### src/rtl/change_dispenser.sv
// change_dispenser: greedy coin-change ejector. On an accepted start it pays
// amt cents as a sequence of one-cycle coin strobes separated by one idle
// cycle, largest coin first, then pulses done and reports any unpaid rest.
//
// Ports:
//   clk    in   1  clock, rising edge
//   rst    in   1  synchronous active-high reset
//   start  in   1  one-cycle request, accepted only when idle
//   amt    in   8  change amount in cents, sampled on accepted start
//   c      out  1  coin-eject strobe, one cycle per coin
//   a      out  8  value of coin being ejected while c=1, else 0
//   busy   out  1  high from accepted start through the done cycle
//   done   out  1  one-cycle completion pulse
//   err    out  1  unpaid remainder, valid from done until next start
//   coins  out  4  coins ejected in the current/last transaction
//
// Build option: define CHANGE_PENNY_EN to add the 1-cent coin
// (coin set {25,10,5,1}); otherwise the set is {25,10,5}.
module change_dispenser (
   input  logic       clk,
   input  logic       rst,
   input  logic       start,
   input  logic [7:0] amt,
   output logic       c,
   output logic [7:0] a,
   output logic       busy,
   output logic       done,
   output logic       err,
   output logic [3:0] coins
);

`ifdef CHANGE_PENNY_EN
   localparam logic [7:0] MIN_COIN = 8'd1;
`else
   localparam logic [7:0] MIN_COIN = 8'd5;
`endif

   typedef enum logic [1:0] {
      S_IDLE,
      S_EJECT,
      S_GAP,
      S_DONE
   } state_t;

   state_t     r_state;
   logic [7:0] r_rem;

   // Amount still owed as seen by the coin picker: the new request while
   // idle, otherwise the running remainder (already reduced in GAP).
   logic [7:0] w_src;
   logic [7:0] w_coin;

   always_comb begin
      w_src = (r_state == S_IDLE) ? amt : r_rem;
   end

   // Largest coin not exceeding the amount owed; 0 when none fits.
   always_comb begin
      w_coin = 8'd0;
      if (w_src >= 8'd25) begin
         w_coin = 8'd25;
      end else if (w_src >= 8'd10) begin
         w_coin = 8'd10;
      end else if (w_src >= 8'd5) begin
         w_coin = 8'd5;
`ifdef CHANGE_PENNY_EN
      end else if (w_src >= 8'd1) begin
         w_coin = 8'd1;
`endif
      end
   end

   always_ff @(posedge clk) begin
      if (rst) begin
         r_state <= S_IDLE;
         r_rem   <= 8'd0;
         c       <= 1'b0;
         a       <= 8'd0;
         busy    <= 1'b0;
         done    <= 1'b0;
         err     <= 1'b0;
         coins   <= 4'd0;
      end else begin
         case (r_state)
            S_IDLE: begin
               c    <= 1'b0;
               a    <= 8'd0;
               busy <= 1'b0;
               done <= 1'b0;
               if (start) begin
                  r_rem <= amt;
                  coins <= 4'd0;
                  err   <= 1'b0;
                  busy  <= 1'b1;
                  if (amt >= MIN_COIN) begin
                     r_state <= S_EJECT;
                     c       <= 1'b1;
                     a       <= w_coin;
                  end else begin
                     r_state <= S_DONE;
                     done    <= 1'b1;
                     err     <= (amt != 8'd0);
                  end
               end
            end
            S_EJECT: begin
               // a holds the coin just ejected; it never exceeds r_rem.
               r_rem   <= r_rem - a;
               coins   <= coins + 4'd1;
               c       <= 1'b0;
               a       <= 8'd0;
               r_state <= S_GAP;
            end
            S_GAP: begin
               if (r_rem >= MIN_COIN) begin
                  r_state <= S_EJECT;
                  c       <= 1'b1;
                  a       <= w_coin;
               end else begin
                  r_state <= S_DONE;
                  done    <= 1'b1;
                  err     <= (r_rem != 8'd0);
               end
            end
            S_DONE: begin
               done    <= 1'b0;
               busy    <= 1'b0;
               r_state <= S_IDLE;
            end
            default: begin
               r_state <= S_IDLE;
               c       <= 1'b0;
               a       <= 8'd0;
               busy    <= 1'b0;
               done    <= 1'b0;
            end
         endcase
      end
   end

endmodule

### config.mk
export PLATFORM = ihp-sg13g2
export DESIGN_NAME = change_dispenser
export DESIGN_NICKNAME = d
export VERILOG_FILES = /design/src/rtl/change_dispenser.sv
export SDC_FILE = /design/constraint.sdc
export NUM_CORES = 1
export LEC_CHECK = 0
export ABC_AREA = 1
export ABC_CLOCK_PERIOD_IN_PS = 1500
export BUFFER_PORTS_ARGS = -buffer_cell sg13g2_buf_2
export CAP_MARGIN = 10
export CORE_MARGIN = 25
export CORE_UTILIZATION = 35
export DETAILED_ROUTE_END_ITERATION = 12
export RECOVER_POWER = 50
export SETUP_SLACK_MARGIN = 0.2
export SYNTH_ARGS = -nofsm -noshare
export SYNTH_HDL_FRONTEND = slang
export SYNTH_SLANG_ARGS = --single-unit
### constraint.sdc
create_clock -name clk -period 1.5 [get_ports clk]
set_clock_uncertainty 0.2 [all_clocks]
set_input_delay 0.075 -clock clk [delete_from_list [all_inputs] [get_ports clk]]
set_output_delay 0.075 -clock clk [all_outputs]
set_load 0.01 [all_outputs]
==> results.cfg, run 1 <==
[routing]
dr.pass1.iters = 4
detail_route.vias_per_cell = 5.18
ant_nets = 0
wl_per_cell_um = 19.5
num_vias = 1563
dr.first_iter.drc_count = 64
routed_wl_mm = 5.88
drc_errors = 0

[critical_path]
cp-endpoint = a[0]$_SDFFE_PP0P_
worst_r2r_path_depth = 10
cp_data_arrival_time_ps = 1260
r2r-end = a[0]$_SDFFE_PP0P_
setup.worst_path.start = r_state[1]$_SDFFE_PP0P_
crit_fanout = 4
r2r_slack_ps = 120
setup.worst_path.class = flop to flop
start_kind = flop
r2r-start = r_state[1]$_SDFFE_PP0P_
cp-end-kind = flop
worstPathRequired_ps = 1380

[clock_tree]
clock-sinks = 23
htreeDepth = 2
cts.clk_slew.worst_paths_ps = 50
clock_latency_ps = 200
cts_tree = done
numCtsBuffers = 5
root_buffer = buf_4
clk_path_buf_depth = 2

[synthesis]
synth_ff_type = dfrbpq_1
ys_top_cells_by_area = dfrbpq_1, a21oi_1, nand2_1
syn-mean-instance-area_um2 = 13.3
yosysTopAreaCell = dfrbpq_1
synth.most_common_cell = a21oi_1
synthTopCellsByCount = a21oi_1, nand2_1, dfrbpq_1
synth_cells = 203
yosysSeqAreaShare_pct = 41.7
synth_top_area_share_pct = 41.7
syn_area_um2 = 2700
synth_seq_cells = 23
ys_warn_count = 1
synth.distinct_cells = 27

[outcome]
outcome = finished clean

[global_route]
grt_pass1_wl_mm = 9.27
grt_max_degree = 9
groute.usage.overall_pct = 4.24
grt_antenna_before_repair = 0
grt-ovfl-total = 0
grt_pass1_vias = 1564

[sta]
finalHoldViolCount = 0
holdWs_ps = 4.56
drv_fanout = 0
drv_slew = 0
slew_headroom_pct = 92.1
rsz0062_at_grt = true
tightest_slew_ps = 199
setup_tns_ps = 0
min_period_ps = 1380
finalCritPeriodShare_pct = 91.9
setup_viol = 0
clock.fmax_ghz = 0.725

[placement]
gp_congestion = 0.474
io_buffers = 23
dp_hpwl_mm = 4.48

[floorplan]
io_pins = 27
die_w_um = 138
die_y_um = 138
rows = 22
dieArea_um2 = 19000
core_um2 = 7260
num_tap_cells = 0
start_util_pct = 37.2

[power]
p_per_area_nw_per_um2 = 457
p_total_uw = 1690
leakage_uw = 0.238
vdd_drop_max_v = 0.00815

[min_path]
min_from = amt[0]
hold_class = input port to flop

[final_layout]
register_area_um2 = 1140
finalNetCount = 312
antenna_cells = 0
area_growth_pct = 36.6
multiInputGateArea_um2 = 1440
fin_util_pct = 50.8
fillers = 445
layout-drive-gt1-share_pct = 20.2

[flow_run]
cap_violations = 0
registers in the layout (all words and copies together), names as in the netlist:
name	count
busy	1
coins	4
a	5
err	1
done	1
r_rem	8
r_state	2
c	1
final cells by class:
class / count / share of cell area [%]
clock buffers: 7 / 2.36
clock inverters: 1 / 0.147
inverters: 24 / 3.74
multi-input cells: 147 / 39.0
flip-flops and latches: 23 / 30.8
tie cells: 26 / 5.11
repair buffers: 74 / 18.8
cells by family (layout without fill, tap and decap cells):
logic type      count (synthesis)  count (layout)  share of synthesized area (%)
simple gates                   81              81                           25.8
flops                          23              23                           41.7
buf+inv                        31             106                           7.12
compound gates                 58              58                           20.5
xor+xnor                        8               8                           4.30
other cells                     2              26                          0.537
metrics by stage:
stage	setup WS (ps)	std cells	area [um2]
2_1_floorplan	190	227	2880
3_3_place_gp	68.8	258	3140
3_5_place_dp	52.2	258	3140
4_1_cts	141	295	3570
5_1_grt	34.3	302	3690
6_report	122	302	3690
cell usage in the layout (no fill, tap or decap):
cell type and instances:
nand2_2 11, dfrbpq_2 6, dlygate4sd3_1 9, nor3_1 5, nand2b_2 1, a21oi_2 8, nand2_1 22, buf_4 5
xnor2_1 5, nand2b_1 5, buf_2 14, nor3_2 2, a21o_1 4, o21ai_1 18, nand3_1 4, a21oi_1 22
nor2b_1 6, a221oi_1 1, nand4_1 1, and2_1 1, nor2_1 15, dfrbpq_1 17, nor2_2 7, a22oi_1 5
inv_2 4, buf_1 50, inv_1 21, tielo 3, xor2_1 3, nand3b_1 1, buf_8 3, tiehi 23
layer usage:
| layer | wire (um) | vias up | track usage [%] |
|---|---|---|---|
| Metal1 | - | 856 | - |
| Metal2 | 3130 | 690 | 10.2 |
| Metal3 | 2630 | 17 | 7.05 |
| Metal4 | 121 | 0 | 0 |
| Metal5 | 0 | - | 0 |
critical path, stage by stage (launching register included):
cell and delay, ps:
dfrbpq_2 210, nor2_2 110, buf_2 110, nand2_2 40, o21ai_1 80, a21oi_1 100, nand3b_1 150, a21oi_2 90
nand2_2 60, nand3_1 40, and2_1 80
power by group:
part | total [uW] | internal, uW | switching, uW
Sequential | 934 | 903 | 31.8
Clock | 283 | 140 | 143
Combinational | 468 | 213 | 255
how the worst min path moves through the flow:
stage | cells past startpoint | slack (ps) | end
6_report | 4 | 5 | r_rem[0]$_SDFFE_PP0P_
2_1_floorplan | 2 | -7 | r_state[0]$_SDFFE_PP0P_
3_5_place_dp | 2 | 20 | r_rem[0]$_SDFFE_PP0P_
3_3_place_gp | 2 | 10 | r_rem[0]$_SDFFE_PP0P_
4_1_cts | 3 | 3 | busy$_SDFFE_PP0P_
5_1_grt | 4 | 7 | r_rem[0]$_SDFFE_PP0P_
timing repair:
item,in CTS,in global routing
gates resized for setup,11,18
setup endpoints to repair,10,21
pin swaps,10,9
hold buffers,9,0
setup buffers,20,7
endpoints found under the hold margin,14,0
Power figures use the tool's default switching activity.
==> inputs of run 2 (changes only) <==
--- a/config.mk
+++ b/config.mk
@@ -12,7 +12,6 @@
 export CORE_MARGIN = 25
 export CORE_UTILIZATION = 35
 export DETAILED_ROUTE_END_ITERATION = 12
-export RECOVER_POWER = 50
 export SETUP_SLACK_MARGIN = 0.2
 export SYNTH_ARGS = -nofsm -noshare
 export SYNTH_HDL_FRONTEND = slang
==> results.cfg, run 2 (synthesis gave the netlist of run 1 again) <==
[outcome]
outcome = finished clean

[placement]
gp_congestion = 0.474
dp_cells = 258
dp_hpwl_mm = 4.48
dp_slack_ps = 52.2
io_buffers = 23

[sta]
setup_viol = 0
clock.fmax_ghz = 0.727
finalHoldViolCount = 0
drv_slew = 0
tightest_slew_ps = 196
worst_slack_ps = 125
finalCritPeriodShare_pct = 91.7
setup_tns_ps = 0
drv_fanout = 0
min_period_ps = 1370
slew_headroom_pct = 92.2
rsz0062_at_grt = true

[final_layout]
multiInputGateArea_um2 = 1440
finalNetCount = 312
layout-drive-gt1-share_pct = 25.5
area_growth_pct = 37.7
final_cells = 302
top_regs = r_rem x8, a x5, coins x4
largest_register_ffs = 8
final_cell_mix = buf_1, buf_2, tiehi
final_common_cell = buf_1
regMostFlops = r_rem
antenna_cells = 0
register_area_um2 = 1140
fillers = 446

[clock_tree]
clk_path_buf_depth = 2
clock-sinks = 23
clock_latency_ps = 200
cts_tree = done
numCtsBuffers = 5
htreeDepth = 2
root_buffer = buf_4
cts.clk_slew.worst_paths_ps = 50

[min_path]
hold_class = input port to flop
whs_path_depth = 4

[critical_path]
setup.worst_path.class = flop to flop
cp_data_arrival_time_ps = 1260
start_kind = flop
cp-end-kind = flop
worstPathRequired_ps = 1380
crit_fanout = 4
worst_r2r_path_depth = 10

[routing]
wl_per_cell_um = 19.6
detail_route.vias_per_cell = 5.17
ant_nets = 0
drc_errors = 0
num_vias = 1562
dr.pass1.iters = 4
dr.first_iter.drc_count = 67
routed_wl_mm = 5.91

[power]
leakage_uw = 0.237
p_per_area_nw_per_um2 = 455
vdd_drop_max_v = 0.00818

[global_route]
grt-ovfl-total = 0
grt_max_degree = 9
grt_antenna_before_repair = 0
groute.usage.overall_pct = 4.24
grt_pass1_vias = 1564
grt_pass1_wl_mm = 9.27

[floorplan]
dieArea_um2 = 19000
die_y_um = 138
io_pins = 27
rows = 22
core_um2 = 7260
start_util_pct = 37.2
num_tap_cells = 0
die_w_um = 138

[flow_run]
cap_violations = 0
-- run 2: metrics by stage --
step | cell area (um2) | utilization (%) | hold slack, ps | total power (uW)
detailed placement | 3140 | 43.3 | 20.9 | 1300
finish | 3720 | 51.2 | 3.71 | 1690
floorplan | 2880 | - | -7.41 | 1190
global placement | 3140 | 43.3 | 13.6 | 1290
CTS | 3570 | 49.1 | 3.39 | 1660
global route | 3720 | 51.2 | 7.19 | 1780
-- run 2: worst paths after layout --
check | endpoint | slack, ps | from
setup / recovery | a[0]$_SDFFE_PP0P_ | 130 | r_state[1]$_SDFFE_PP0P_
hold reg to reg | r_state[0]$_SDFFE_PP0P_ | 70 | r_state[0]$_SDFFE_PP0P_
hold / removal | r_rem[0]$_SDFFE_PP0P_ | 4 | amt[0]
setup reg to reg | a[0]$_SDFFE_PP0P_ | 130 | r_state[1]$_SDFFE_PP0P_
-- run 2: cell type report --
class	count	share of cell area [%]
multi-input combinational	147	38.7
sequential	23	30.6
timing repair buffer	74	19.4
tie	26	5.07
inverter	24	3.71
clock buffer	7	2.34
clock inverter	1	0.146
-- run 2: power by group --
group	internal, uW	switching (uW)
Clock	140	143
Combinational	219	254
Sequential	903	32.5
Total	1260	430
-- run 2: critical path: stages, from the launching register on --
cell,delay (ps)
dfrbpq_2,210
nor2_2,110
buf_2,110
nand2_2,40
o21ai_1,80
a21oi_1,100
nand3b_1,150
a21oi_2,90
nand2_2,60
nand3_1,40
and2_1,80
-- run 2: timing repair --
item,CTS,global route
setup endpoints to repair,10,21
hold buffers,9,0
cloned,0,0
pin swaps,10,9
setup buffers,20,7
endpoints found under the hold margin,14,0
resized for setup,11,18
-- run 2: routing by layer --
layer   GRT usage [%]  wire, um
Metal5              0         0
Metal2           10.2      3170
Metal4              0       110
Metal3           7.05      2630
